$ cat src/rtl/knot_stim_driver_if.sv
// Bus between the knot stimulus driver, its host and the controller under test.
// The host side drives the control inputs and returns the controller outputs on y.
interface knot_stim_driver_if #(
    parameter int unsigned CNT_W = 16
) ();
    logic             start;
    logic             seed_load;
    logic [6:0]       seed_in;
    logic [CNT_W-1:0] nvec;
    logic [8:0]       y;
    logic [6:0]       x;
    logic             dut_rst;
    logic             busy;
    logic             done;
    logic [15:0]      signature;
    logic [CNT_W-1:0] vec_count;

    modport master (
        output start, seed_load, seed_in, nvec, y,
        input  x, dut_rst, busy, done, signature, vec_count
    );

    modport slave (
        input  start, seed_load, seed_in, nvec, y,
        output x, dut_rst, busy, done, signature, vec_count
    );
endinterface

$ cat src/rtl/knot_stim_driver.sv
// LFSR stimulus driver for the 9-state knot controller.
// Primes the controller with its reset, applies N vectors and compresses y into a 16-bit MISR.
module knot_stim_driver #(
    parameter logic [6:0]  SEED      = 7'h01,
    parameter int unsigned CNT_W     = 16,
    parameter int unsigned PRIME_CYC = 2
) (
    input  logic               clk,
    input  logic               rst,
    knot_stim_driver_if.slave  bus
);
    localparam int unsigned PW = (PRIME_CYC > 1) ? $clog2(PRIME_CYC) : 1;
    localparam logic [PW-1:0] PrimeLast = PW'(PRIME_CYC - 1);

    typedef enum logic [1:0] {StIdle, StPrime, StRun, StDone} state_e;

    state_e           state_q, state_d;
    logic [6:0]       lfsr_q, lfsr_d;
    logic [15:0]      misr_q, misr_d;
    logic [CNT_W-1:0] cnt_q, cnt_d;
    logic [CNT_W-1:0] n_q, n_d;
    logic [PW-1:0]    prime_q, prime_d;
    logic [6:0]       x_q, x_d;
    logic             dut_rst_q, dut_rst_d;

    logic [6:0]       lfsr_next;
    logic [15:0]      misr_next;
    logic [CNT_W-1:0] cnt_inc;

    assign lfsr_next = {lfsr_q[5:0], lfsr_q[6] ^ lfsr_q[5]};
    assign misr_next = {misr_q[14:0], 1'b0} ^ (misr_q[15] ? 16'h1021 : 16'h0000)
                     ^ {7'b0, bus.y};
    assign cnt_inc   = cnt_q + CNT_W'(1);

    always_comb begin
        state_d   = state_q;
        lfsr_d    = lfsr_q;
        misr_d    = misr_q;
        cnt_d     = cnt_q;
        n_d       = n_q;
        prime_d   = prime_q;
        x_d       = x_q;
        dut_rst_d = dut_rst_q;

        unique case (state_q)
            StIdle, StDone: begin
                // A seed loaded together with start is the one the new run uses.
                if (state_q == StIdle && bus.seed_load) begin
                    lfsr_d = (bus.seed_in == 7'h00) ? SEED : bus.seed_in;
                end
                if (bus.start) begin
                    n_d     = bus.nvec;
                    misr_d  = '0;
                    cnt_d   = '0;
                    prime_d = '0;
                    x_d     = '0;
                    if (bus.nvec != '0) begin
                        state_d   = StPrime;
                        dut_rst_d = 1'b1;
                    end else begin
                        state_d = StDone;
                    end
                end
            end
            StPrime: begin
                if (prime_q == PrimeLast) begin
                    state_d   = StRun;
                    dut_rst_d = 1'b0;
                    x_d       = lfsr_q;
                    lfsr_d    = lfsr_next;
                end else begin
                    prime_d = prime_q + PW'(1);
                end
            end
            StRun: begin
                // y reflects the vector held during the cycle ending at this edge.
                misr_d = misr_next;
                cnt_d  = cnt_inc;
                if (cnt_inc == n_q) begin
                    state_d = StDone;
                    x_d     = '0;
                end else begin
                    x_d    = lfsr_q;
                    lfsr_d = lfsr_next;
                end
            end
            default: state_d = StIdle;
        endcase
    end

    always_ff @(posedge clk or negedge rst) begin
        if (!rst) begin
            state_q   <= StIdle;
            lfsr_q    <= SEED;
            misr_q    <= '0;
            cnt_q     <= '0;
            n_q       <= '0;
            prime_q   <= '0;
            x_q       <= '0;
            dut_rst_q <= 1'b0;
        end else begin
            state_q   <= state_d;
            lfsr_q    <= lfsr_d;
            misr_q    <= misr_d;
            cnt_q     <= cnt_d;
            n_q       <= n_d;
            prime_q   <= prime_d;
            x_q       <= x_d;
            dut_rst_q <= dut_rst_d;
        end
    end

    assign bus.x         = x_q;
    assign bus.dut_rst   = dut_rst_q;
    assign bus.busy      = (state_q == StPrime) || (state_q == StRun);
    assign bus.done      = (state_q == StDone);
    assign bus.signature = misr_q;
    assign bus.vec_count = cnt_q;
endmodule

$ cat src/flat_wrapper.sv
// flat-port wrapper written by rule: the top's interface ports become plain ports
module knot_stim_driver_flat 
#(
    parameter logic [6:0]  SEED      = 7'h01,
    parameter int unsigned CNT_W     = 16,
    parameter int unsigned PRIME_CYC = 2
)
  (clk, rst, bus_start, bus_seed_load, bus_seed_in, bus_nvec, bus_y, bus_x, bus_dut_rst, bus_busy, bus_done, bus_signature, bus_vec_count);
  knot_stim_driver_if #(.CNT_W(CNT_W)) bus_i ();
  input  logic clk;
  input  logic rst;
  input wire logic [$bits(bus_i.start)-1:0] bus_start;
  input wire logic [$bits(bus_i.seed_load)-1:0] bus_seed_load;
  input wire logic [$bits(bus_i.seed_in)-1:0] bus_seed_in;
  input wire logic [$bits(bus_i.nvec)-1:0] bus_nvec;
  input wire logic [$bits(bus_i.y)-1:0] bus_y;
  output wire logic [$bits(bus_i.x)-1:0] bus_x;
  output wire logic [$bits(bus_i.dut_rst)-1:0] bus_dut_rst;
  output wire logic [$bits(bus_i.busy)-1:0] bus_busy;
  output wire logic [$bits(bus_i.done)-1:0] bus_done;
  output wire logic [$bits(bus_i.signature)-1:0] bus_signature;
  output wire logic [$bits(bus_i.vec_count)-1:0] bus_vec_count;
  assign bus_i.start = bus_start;
  assign bus_i.seed_load = bus_seed_load;
  assign bus_i.seed_in = bus_seed_in;
  assign bus_i.nvec = bus_nvec;
  assign bus_i.y = bus_y;
  assign bus_x = bus_i.x;
  assign bus_dut_rst = bus_i.dut_rst;
  assign bus_busy = bus_i.busy;
  assign bus_done = bus_i.done;
  assign bus_signature = bus_i.signature;
  assign bus_vec_count = bus_i.vec_count;
  knot_stim_driver #(.SEED(SEED), .CNT_W(CNT_W), .PRIME_CYC(PRIME_CYC)) u_core (.clk(clk), .rst(rst), .bus(bus_i));
endmodule
$ cat config.mk
export PLATFORM = asap7
export DESIGN_NAME = knot_stim_driver_flat
export DESIGN_NICKNAME = d
export VERILOG_FILES = /design/src/rtl/knot_stim_driver_if.sv /design/src/rtl/knot_stim_driver.sv /design/src/flat_wrapper.sv
export SDC_FILE = /design/constraint.sdc
export NUM_CORES = 1
export LEC_CHECK = 0
export BUFFER_PORTS_ARGS = -buffer_cell BUFx2_ASAP7_75t_R
export CORE_ASPECT_RATIO = 2
export CORE_UTILIZATION = 45
export CORNER = BC
export DETAILED_ROUTE_END_ITERATION = 12
export GPL_TIMING_DRIVEN = 0
export HOLD_SLACK_MARGIN = 8.0
export MAX_ROUTING_LAYER = M5
export PLACE_DENSITY = 0.69
export SYNTH_ARGS = -nofsm -noshare
export SYNTH_HDL_FRONTEND = slang
export SYNTH_SLANG_ARGS = --single-unit
$ cat constraint.sdc
# times in ps, capacitances in fF
create_clock -name clk -period 280 [get_ports clk]
set_input_delay 14 -clock clk [delete_from_list [all_inputs] [get_ports clk]]
set_output_delay 14 -clock clk [all_outputs]
set_load 5 [all_outputs]
### Word level (Yosys, flattened, before mapping)

Index checks and enable logic that the tools add are counted.
Widths: inputs -> output; s select.

| operators by class | value |
|---|---|
| $add $sub $neg | 2 |
| eq/ne operators | 10 |
| muxes and demuxes | 25 |
| bitwise gates (word level) | 3 |
| reduce and logical (&&, ||, !) cells | 15 |

Operators with widths:

| cell | count |
|---|---|
| $pmux 16 s2 | 2 |
| $mux 7 | 7 |
| $pmux 7 s3 | 2 |
| $add 16x1->16 const B | 1 |
| $eq 16x16->1 | 1 |
| $mux 16 | 1 |
| $reduce_bool 16->1 | 1 |
| $xor 16x16->16 | 1 |
| $xor 16x9->16 | 1 |
| $mux 13 | 1 |
| $mux 2 | 4 |
| $ne 2x1->1 const B | 4 |
| $reduce_and 2->1 | 4 |
| $logic_not 7->1 | 1 |
| $pmux 2 s3 | 1 |
| $reduce_and 3->1 | 2 |
| $mux 1 | 5 |
| $eq 2x2->1 const B | 2 |
| $ne 2x2->1 const B | 2 |
| $pmux 1 s2 | 2 |
| $reduce_and 4->1 | 1 |
| $reduce_bool 2->1 | 2 |
| $eq 2x1->1 const B | 1 |
| $logic_not 2->1 | 1 |
| 5 further kinds | 5 |

| word-level totals | value |
|---|---|
| register bits | 66 |
| input port bits | 36 |
| output and inout port bits | 42 |
| word-level logic and storage cells | 63 |

### Logic depth before layout (Yosys ltp)

Gate-level depths: netlist of run 1.

| logic depth | value |
|---|---|
| word-level depth | 4 |
| depth in mapped cells | 11 |
| gate-level depth less buffers | 7 |

### Worst setup path after synthesis of run 1

Ideal clock, no wire load.

| timing path | value |
|---|---|
| path type | reg2reg |
| start | reg u_core.cnt_q[1] (netlist: u_core.bus.vec_count[1]) |
| end | reg u_core.lfsr_q[0] |
| data arrival time | 265.7 ps |
| path slack | -0.5 ps |
| cell stages (with the launch flop) | 12 |
| path buffers | 4 |
| cell sequence | DFFASRHQNx1 BUFx6f OR4x1 BUFx6f OR3x1 BUFx6f OR3x1 XNOR2x1 AND5x1 AO21x1 BUFx6f AO221x2 |

| on the way | value |
|---|---|
| word-level cells in the longest chain between the ends | 4 |

RTL lines:

| element | line | RTL |
|---|---|---|
| start, declared | knot_stim_driver.sv:20 | `logic [CNT_W-1:0] cnt_q, cnt_d;` |
| start signal, assigned | knot_stim_driver.sv:105 | `cnt_q <= cnt_d;` |
| $add 16x1->16 | knot_stim_driver.sv:33 | `assign cnt_inc = cnt_q + CNT_W'(1);` |
| $eq 16x16->1 | knot_stim_driver.sv:79 | `if (cnt_inc == n_q) begin` |
| $ne 2x2->1 (no line) | -- |  |
| $reduce_and 3->1 (no line) | -- |  |
| end signal, assigned | knot_stim_driver.sv:103 | `lfsr_q <= lfsr_d;` |
| end, declared | knot_stim_driver.sv:18 | `logic [6:0] lfsr_q, lfsr_d;` |

No other way between the ends.
A chain may end at the register's enable or synchronous reset.

### Worst setup path in the final report of run 1

| timing path | value |
|---|---|
| start | reg u_core.cnt_q[5] (netlist: u_core.bus.vec_count[5]) |
| end | reg u_core.lfsr_q[0] |

The elaborated chain is that of the path after synthesis.

==> summary.txt, run 1 <==
Status = complete, no violations
Worst Path Required = 313 ps
Wire per inst = 1.844 microns
CP endpoint kind = flip-flop
Inst Count DP = 674
I/O pins = 78
Reg clk slew, reported paths = 18 ps
Die width = 10.07 microns
Worst VDD drop = 0.007570 V
RSZ-0062 raised after global routing = true
Internal = 0.6076 mW
PD cells = 12,040 nW/um^2
Post-DRT Antenna Nets = 0
Vias in the first global route = 4,636
Sw power = 0.3370 mW
FFs w/ async S/R, synth = 100.0%
Max Root-Sink Buffers = 2
Crit path launch type = flip-flop
Slew headroom = 30.33%
TNS Setup = 0 ps
Final hold violation count = 0
Switching share of power = 35.68%
Placed cell areas = 70.58 sq um
Max Freq = 3.581 GHz
Clock share of power = 27.1%
DR iter-0 viols = 71
Worst slew pin tran = 222.9 ps
Period utilisation layout = 99.73%
Critical path type = flip-flop to flip-flop
Detailed placer's ending HPWL = 1036 microns
Flops & latches, synth = 66
Initial core utilization = 45.78%
Largest net degree at the start of global routing = 67
Standard-cell rows = 59
Final net count = 680
Most common cell in the netlist = DFFASRHQNx1
Share of cells above drive strength 1 = 41.60%
Via-to-Cell Ratio = 6.206
Reg power frac = 38.9%
Router iterations before antenna repair = 4
Clock Tree Root = BUFx4
Synth Flop Type = DFFASRHQNx1
Global-route wire length before repair = 2206 microns
Post-synthesis cell type count = 30
Compound-gate portion of the synthesized area = 19.95%
Util after Layout = 61.21%
Detailed Route WL = 1414 microns
Main combinational cell family by area after synthesis = compound AO/OA/AOI/OAI gates
Sequential area share after synthesis = 42.63%
Core area = 128.2 sq um
Setup Skew = 2.937 ps
MaxCap Viol Count = 0
Clock network latency to the later pin of the worst-skew pair = 47 ps
Drt drc = 0
Synthesis Warnings = 1
Synth top area share = 42.63%
Fin area = 78.46 sq um
Total CTS buffers = 9
Combinational Power Share = 34.1%
XOR/XNOR share of the synthesized area = 9.913%
Total track usage = 12.63%
Min Clock Period, post-route = 279.3 ps
Final Max Slew Viols = 0
Worst Path Arrival = 312 ps
Chip height = 18.15 microns
Worst hold start = bus_y[1]
Top post-synthesis cells by count = DFFASRHQNx1 (66), INVx1 (50), AO21x1 (46), NOR2x1 (32), XNOR2x2 (28)
GP Congestion = 0.6061
GRT overflow = 0
CTS tree = built
Mapped Cells = 414
Fillers = 743
N_diodes = 0
Area added between synthesis and finish = 33.69%
Die area = 182.8 sq um
CP Launch Point = u_core.bus.vec_count[5]
Leak pwr = 46.43 nW
CP Max Fanout = 7
RR Startpoint = u_core.bus.vec_count[5]
Hold crit path type = input pin to flip-flop
Netlist Area Pre-Place = 58.68 sq um
CTS sink count = 66
Cell taking the most area after synthesis = DFFASRHQNx1
Ranking of synthesized cells by area = DFFASRHQNx1 (43%), XNOR2x2 (7.7%), AO21x1 (6.9%)
CTS H-Tree Depth = 3
Final setup fails = 0
Post-route insts no fill = 767
Post-synthesis adder-cell area fraction = 0.2236%
Avg Inst Size Synth = 0.1417 sq um
Via count = 4,760
Simple logic cell fraction of the synthesized area = 19.48%
Port Buf Inserts = 77
==> path summary, 6_finish.rpt <==
kind / endpoint / slack [ps] / depth (start not counted)
setup / recovery: u_core.lfsr_q[0] / 0.7 / 10
hold / removal: u_core.bus.signature[1] / 10 / 4
setup reg to reg: u_core.lfsr_q[0] / 0.7 / 10
hold reg to reg: u_core.bus.x[2] / 46 / 1
max in group asynchronous: u_core.lfsr_q[0] / 197 / 1
min in group asynchronous: u_core.bus.x[1] / 12 / 1
==> layer usage <==
| layer | vias up | routed length (microns) | track usage [%] |
|---|---|---|---|
| M5 | 0 | 58 | 3.210 |
| M2 | 2657 | 427 | 17.04 |
| M3 | 228 | 832 | 23.70 |
| M4 | 59 | 95 | 2.308 |
| M7 | - | 0 | - |
| M1 | 1816 | - | - |
| M6 | 0 | 0 | - |
==> area by class of cell <==
class	instances	area [sq um]	share of cell area, %
well taps	118	3.441	4.386
tie cells	66	2.887	3.680
plain buffers	27	2.347	2.992
clock buffers	10	1.152	1.468
clock inverters	6	0.4811	0.6133
repair buffers	155	11.68	14.89
inverters	50	2.187	2.788
multi-input cells	269	29.26	37.30
flip-flops and latches	66	25.02	31.89
==> through the flow <==
step                hold slack [ps]  power (mW)  worst slack, ps
global route                  8.113      0.9702           -4.105
CTS                           9.460      0.9465           0.2237
floorplan                    -11.79      0.5956           0.8837
global placement              29.54      0.6800           -13.21
finish                        10.18      0.9446           0.7452
detailed placement            30.05      0.6844           -13.65
==> logic make-up after synthesis <==
kind of cell | after synthesis
compound gates | 107
xor+xnor | 36
fa+ha+maj | 1
buf+inv | 78
flops | 66
other cells | 1
simple gates | 125
==> power groups by stage <==
stage          clock network (mW)  registers [mW]  logic, mW
2_1_floorplan                   0           0.371      0.225
3_3_place_gp                    0           0.374      0.306
3_5_place_dp                    0           0.376      0.309
4_1_cts                     0.257           0.368      0.322
5_1_grt                     0.267           0.370      0.333
6_report                    0.256           0.367      0.322
==> flip-flops by register name (all words and copies together) (netlist names) <==
signal                count
u_core.bus.dut_rst        1
u_core.bus.signature     16
u_core.bus.vec_count     16
u_core.bus.x              7
u_core.lfsr_q             7
u_core.n_q               16
u_core.prime_q            1
u_core.state_q            2
==> critical path, stage by stage (launching register included) <==
cell         delay (ps)
DFFASRHQNx1          44
BUFx6f               17
OR4x1                32
OR3x1                26
BUFx6f               16
OR3x1                25
XNOR2x1              15
AND5x1               34
AO21x1               18
BUFx6f               14
AO221x2              23
==> what timing repair did <==
action / 4_1_cts / 5_1_grt
setup buffers: 10 / 8
gates resized for setup: 3 / 2
pin swaps: 8 / 7
hold buffers: 58 / 2
endpoints found under the hold margin: 26 / 2
setup endpoints to repair: 7 / 13
==> placed cells by master, fill, tap and decap left out, types with 2 or more instances in the layout <==
| cell type | instances |
|---|---|
| OR4x1 | 8 |
| OR5x1 | 3 |
| BUFx3 | 17 |
| INVx3 | 4 |
| AND4x1 | 3 |
| AO22x1 | 2 |
| XNOR2x2 | 28 |
| BUFx2 | 158 |
| OR3x1 | 16 |
| NOR2x1 | 32 |
| AOI221x1 | 7 |
| OA21x2 | 8 |
| OA211x2 | 9 |
| AND3x1 | 15 |
| XOR2x2 | 5 |
| AO21x1 | 46 |
| XNOR2x1 | 3 |
| INVx1 | 50 |
| AND2x2 | 15 |
| AOI21x1 | 4 |
| AO32x1 | 22 |
| AND5x1 | 5 |
| BUFx4 | 9 |
| OAI21x1 | 8 |
| OR2x2 | 4 |
| DFFASRHQNx1 | 66 |
| TIEHIx1 | 66 |
| NAND2x1 | 22 |
| BUFx6f | 7 |
Power figures use the tool's default switching activity.
==> inputs of run 2 (changes only) <==
- CORE_ASPECT_RATIO: 2 -> default
- CORE_MARGIN: default -> 1.2
- PLACE_DENSITY: 0.69 -> 0.67
- clock period: 280 -> 320 ps (I/O delays scaled with it)
==> summary.txt, run 2 (synthesized netlist as in run 1, its figures left out) <==
Period utilisation layout = 93.27% (-6.5 points)
Min Clock Period, post-route = 298.5 ps (+19.22 ps)
Max Freq = 3.350 GHz (-6.4%)
Hold crit path type = input pin to asynchronous set/reset pin
Worst slew pin tran = 238.3 ps (+15.38 ps)
R2R Path End = u_core.lfsr_q[0]
Leak pwr = 43.78 nW (-5.7%)
Most frequent cells in the layout = BUFx2 (162), DFFASRHQNx1 (66), TIEHIx1 (66)
Worst VDD drop = 0.006286 V (-17%)
Tot Pwr = 0.8396 mW (-11%)
Chip height = 13.82 microns (-24%)
I/O pins = 78 (unchanged)
Clock network latency to the later pin of the worst-skew pair = 47 ps (about the same)
Reg clk slew, reported paths = 16 ps (-2 ps)
Final setup fails = 0 (unchanged)
Most common cell after layout, fill and taps aside = BUFx2
Post CTS Setup Buffer Count = 0 (-10)
Post-DRT Antenna Nets = 0 (unchanged)
CTS tree = built
Share of cells above drive strength 1 = 39.68% (-1.9 points)
CTS H-Tree Depth = 3 (unchanged)
Core area = 125.5 sq um (-2.1%)
RSZ-0062 raised after global routing = false
Initial core utilization = 46.75% (+0.96 points)
Setup Skew = 3.181 ps (+0.2439 ps)
Max Root-Sink Buffers = 2 (unchanged)
Total track usage = 11.43% (-1.2 points)
Area added between synthesis and finish = 28.67%
N_diodes = 0 (unchanged)
Fillers = 694 (-6.6%)
Global-route wire length before repair = 2172 microns (-1.5%)
GRT overflow = 0 (unchanged)
Largest net degree at the start of global routing = 67 (unchanged)
Crit path launch type = flip-flop
GP Congestion = 0.6437 (+6.2%)
Via-to-Cell Ratio = 6.604 (+6.4%)
Die area = 191.0 sq um (+4.5%)
Via count = 4,702 (-1.2%)
Final hold violation count = 0 (unchanged)
PD cells = 11,120 nW/um^2 (-7.7%)
Detailed Route WL = 1360 microns (-3.8%)
TNS Setup = 0 ps (unchanged)
Port Buf Inserts = 77 (unchanged)
Vias in the first global route = 4,426 (-4.5%)
Worst Path Arrival = 332 ps (+19 ps)
Final Max Slew Viols = 0 (unchanged)
Router iterations before antenna repair = 4 (unchanged)
Wire per inst = 1.910 microns (+3.6%)
Final net count = 661 (-2.8%)
Worst Setup Slack post-DPL = 26.23 ps (+39.88 ps)
Die width = 13.82 microns (+37%)
Drt drc = 0 (unchanged)
Worst r2r path cells = 10 (unchanged)
Worst Path Required = 353 ps (+40 ps)
Total CTS buffers = 9 (unchanged)
CTS sink count = 66 (unchanged)
DR iter-0 viols = 80 (+13%)
RR Startpoint = u_core.bus.vec_count[0]
Standard-cell rows = 41 (-31%)
Final setup margin = 21.52 ps (+20.78 ps)
CP endpoint kind = flip-flop
Status = complete, no violations
Detailed placer's ending HPWL = 975.2 microns (-5.9%)
Clock Tree Root = BUFx4
MaxCap Viol Count = 0 (unchanged)
Critical path type = flip-flop to flip-flop
CP Max Fanout = 8 (+1)
Register-to-register setup slack = 22 ps (+21 ps)
Slew headroom = 25.53% (-4.8 points)
==> run 2: cell types whose count changed in the layout (fill, tap and decap cells not counted) <==
cell / before / now
AND5x1: 5 / 6
BUFx3: 17 / 1
INVx3: 4 / 1
AND5x2: 1 / 0
INVx4: 1 / 0
BUFx6f: 7 / 4
BUFx12: 1 / 2
BUFx2: 158 / 162
INVx5: 1 / 0
==> run 2: final cells by class <==
type                       count  area, sq um  share of cell area (%)
timing repair buffer         135        9.842                   13.03
tap                           82        2.391                   3.167
tie                           66        2.887                   3.823
sequential                    66        25.02                   33.13
clock inverter                 1      0.07290                 0.09654
buffer                        28        2.347                   3.109
clock buffer                  15        1.677                   2.221
inverter                      50        2.187                   2.896
multi-input combinational    269        29.09                   38.52
==> run 2: per-layer routing <==
metal  up-vias  track usage (%)  wire length (microns)
M6           0                -                      0
M4          58            2.155                    103
M5           0            3.451                     59
M2        2613            20.14                    536
M1        1778                -                      -
M3         253            17.21                    661
M7           -                -                      0
==> run 2: repair_timing <==
item / CTS / global route
endpoints found under the hold margin: 26 / 0
endpoints found under the setup margin: 0 / 0
gates resized for setup: 0 / 0
hold buffers: 58 / 0
==> run 2: worst max-delay path: stages (launching register included) <==
cell,delay (ps)
DFFASRHQNx1,58
OR4x1,33
BUFx6f,17
OR3x1,22
BUFx6f,16
OR3x1,28
XNOR2x1,13
AND5x1,34
AO21x1,18
BUFx6f,15
AO221x2,26
==> run 2: power breakdown <==
group,total (mW),switching [mW],internal [mW]
Sequential,0.321,0.0254,0.296
Clock,0.238,0.112,0.126
Combinational,0.280,0.144,0.137
==> run 2: how the worst max path moves through the flow <==
| stage | from | to | slack (ps) | depth (start not counted) |
|---|---|---|---|---|
| finish | u_core.bus.vec_count[0] | u_core.lfsr_q[0] | 22 | 10 |
| floorplan | u_core.bus.vec_count[1] | u_core.lfsr_q[0] | 39 | 11 |
| global route | u_core.bus.vec_count[0] | u_core.lfsr_q[0] | 15 | 10 |
| detailed placement | u_core.bus.vec_count[0] | u_core.lfsr_q[0] | 26 | 10 |
| CTS | u_core.bus.vec_count[0] | u_core.lfsr_q[0] | 24 | 10 |
| global placement | u_core.bus.vec_count[0] | u_core.lfsr_q[0] | 28 | 10 |
==> run 2: through the flow <==
| step | hold WS [ps] | cell area [sq um] | cells | utilization [%] |
|---|---|---|---|---|
| finish | 10.64 | 75.51 | 712 | 60.15 |
| global route | 10.40 | 75.51 | 712 | 60.15 |
| CTS | 11.31 | 75.51 | 712 | 60.15 |
| detailed placement | 32.02 | 69.53 | 638 | 55.39 |
| global placement | 31.81 | 69.53 | 638 | 55.39 |
| floorplan | -9.792 | 61.53 | 479 | - |
==> inputs of run 3 (changes only) <==
- clock period: 320 -> 290 ps (I/O delays scaled with it)
==> summary.txt, run 3 (synthesized netlist as in run 1, its figures left out) <==
Final setup margin = 4.287 ps (-17.24 ps)
Crit path cell chain = OR4x1 -> BUFx6f -> OR3x1 -> BUFx6f -> OR3x1 -> XNOR2x1 -> AND5x1 -> AO21x1 -> BUFx6f -> AO221x2
Leak pwr = 44.98 nW (+2.7%)
PD cells = 12,120 nW/um^2 (+9.0%)
Final setup fails = 0 (unchanged)
Wire per inst = 1.900 microns (-0.53%)
CTS H-Tree Depth = 3 (unchanged)
Die area = 191.0 sq um (unchanged)
Status = complete, no violations
Wl on M2 = 534 microns (-0.37%)
RR Startpoint = u_core.bus.vec_count[2]
Die width = 13.82 microns (unchanged)
Most common cell after layout, fill and taps aside = BUFx2
Total track usage = 11.47% (+0.043 points)
Worst r2r path cells = 10 (unchanged)
Worst Path Required = 323 ps (-30 ps)
Port Buf Inserts = 77 (unchanged)
Post-DRT Antenna Nets = 0 (unchanged)
TNS Setup = 0 ps (unchanged)
Max Root-Sink Buffers = 2 (unchanged)
Chip height = 13.82 microns (unchanged)
Largest net degree at the start of global routing = 67 (unchanged)
Hold crit path type = input pin to asynchronous set/reset pin
Router iterations before antenna repair = 4 (unchanged)
Period utilisation layout = 98.52% (+5.2 points)
RSZ-0062 raised after global routing = true
Vias in the first global route = 4,450 (+0.54%)
Min Clock Period, post-route = 285.7 ps (-12.76 ps)
Top cell by count, worst path = BUFx6f
Fillers = 688 (-0.86%)
Multi-input gate area = 29.32 sq um (+0.80%)
CTS tree = built
Detailed placer's ending HPWL = 975.2 microns (unchanged)
Core area = 125.5 sq um (unchanged)
Crit-path slowest cell = DFFASRHQNx1
GP Congestion = 0.6437 (unchanged)
N_diodes = 0 (unchanged)
M4 usage = 2.155% (unchanged)
Sequential cell area = 25.02 sq um (unchanged)
Initial core utilization = 46.75% (unchanged)
Total CTS buffers = 9 (unchanged)
Clock network latency to the later pin of the worst-skew pair = 47 ps (about the same)
Final Max Slew Viols = 0 (unchanged)
Standard-cell rows = 41 (unchanged)
Area added between synthesis and finish = 30.19%
Reg clk slew, reported paths = 16 ps (about the same)
Critical path type = flip-flop to flip-flop
Slew headroom = 25.09% (-0.43 points)
Tot Pwr = 0.9261 mW (+10%)
Util after Layout = 60.86% (+0.71 points)
Drt drc = 0 (unchanged)
I/O pins = 78 (unchanged)
CP endpoint kind = flip-flop
M3 Usage GRT = 17.40% (+0.19 points)
MaxCap Viol Count = 0 (unchanged)
Crit path launch type = flip-flop
Final hold violation count = 0 (unchanged)
GRT overflow = 0 (unchanged)
Worst VDD drop = 0.006940 V (+10%)
Setup Skew = 3.386 ps (+0.2052 ps)
Worst Path Arrival = 319 ps (-13 ps)
Gr busiest metal = M2
DR WL M3 = 670 microns (+1.4%)
Clock Tree Root = BUFx4
Worst Setup Slack post-DPL = -3.775 ps (-30.00 ps)
Share of cells above drive strength 1 = 40.75% (+1.1 points)
Via count = 4,728 (+0.55%)
M4 wire length = 104 microns (+0.97%)
Worst slew pin tran = 239.7 ps (+1.392 ps)
M2 Use GR = 20.08% (-0.057 points)
Detailed Route WL = 1368 microns (+0.59%)
Most frequent cells in the layout = BUFx2 (161), DFFASRHQNx1 (66), TIEHIx1 (66)
Delay-heaviest family, CP = simple AND/OR/NAND/NOR gates
Max Freq = 3.500 GHz (+4.5%)
Crit path buf inv count = 3 (unchanged)
Register-to-register setup slack = 4 ps (-17 ps)
CP Max Fanout = 8 (unchanged)
CTS sink count = 66 (unchanged)
Global-route wire length before repair = 2179 microns (+0.32%)
Final net count = 669 (+1.2%)
CP peak stage delay = 53 ps (-5 ps)
Via-to-Cell Ratio = 6.567 (-0.56%)
DR iter-0 viols = 79 (-1.3%)
R2R Path End = u_core.lfsr_q[0]
[run 3: cell count changes in the layout (fill, tap and decap cells not counted)]
cell,previous run,this run
BUFx3,1,11
AND5x1,6,5
AND5x2,0,1
BUFx2,162,161
BUFx6f,4,3
NOR2x1,32,31
NOR2x2,0,1
[run 3: through the flow]
step,hold WS (ps),cells,instance area (sq um)
detailed placement,30.52,638,69.53
floorplan,-11.29,479,61.53
global route,8.897,720,76.40
finish,9.145,720,76.40
CTS,9.810,715,75.77
global placement,30.31,638,69.53
[run 3: timing repair]
action,4_1_cts,5_1_grt
pin swaps,2,9
endpoints found under the setup margin,1,7
resized for setup,0,3
setup buffers,3,6
hold buffers,58,0
endpoints found under the hold margin,27,0
[run 3: how the worst max path moves through the flow]
stage                            start                to  slack [ps]  depth (start not counted)
2_1_floorplan  u_core.bus.vec_count[1]  u_core.lfsr_q[0]           9                         11
3_3_place_gp   u_core.bus.vec_count[0]  u_core.lfsr_q[0]          -2                         10
3_5_place_dp   u_core.bus.vec_count[0]  u_core.lfsr_q[0]          -4                         10
4_1_cts        u_core.bus.vec_count[2]  u_core.lfsr_q[0]         0.5                         10
5_1_grt        u_core.bus.vec_count[2]  u_core.lfsr_q[0]          -1                         10
6_report       u_core.bus.vec_count[2]  u_core.lfsr_q[0]           4                         10
[run 3: power breakdown]
part           internal, mW  switching [mW]  leakage, nW  total (mW)
logic                 0.151           0.158         36.1       0.310
clock network         0.139           0.123         1.36       0.262
registers             0.327          0.0280         7.53       0.355
[run 3: routing by layer]
layer,vias up,share of wire [%]
M7,-,0
M6,0,0
M5,0,4.3
M4,61,7.6
M3,274,49
M2,2600,39
M1,1793,-
[run 3: final cells by class]
| cell class | instances | area share, % |
|---|---|---|
| Multi-Input combinational cell | 269 | 38.38 |
| Tie cell | 66 | 3.779 |
| Tap cell | 82 | 3.130 |
| Clock inverter | 1 | 0.09542 |
| Inverter | 50 | 2.863 |
| Timing Repair Buffer | 144 | 13.91 |
| Buffer | 27 | 2.901 |
| Sequential cell | 66 | 32.75 |
| Clock buffer | 15 | 2.195 |
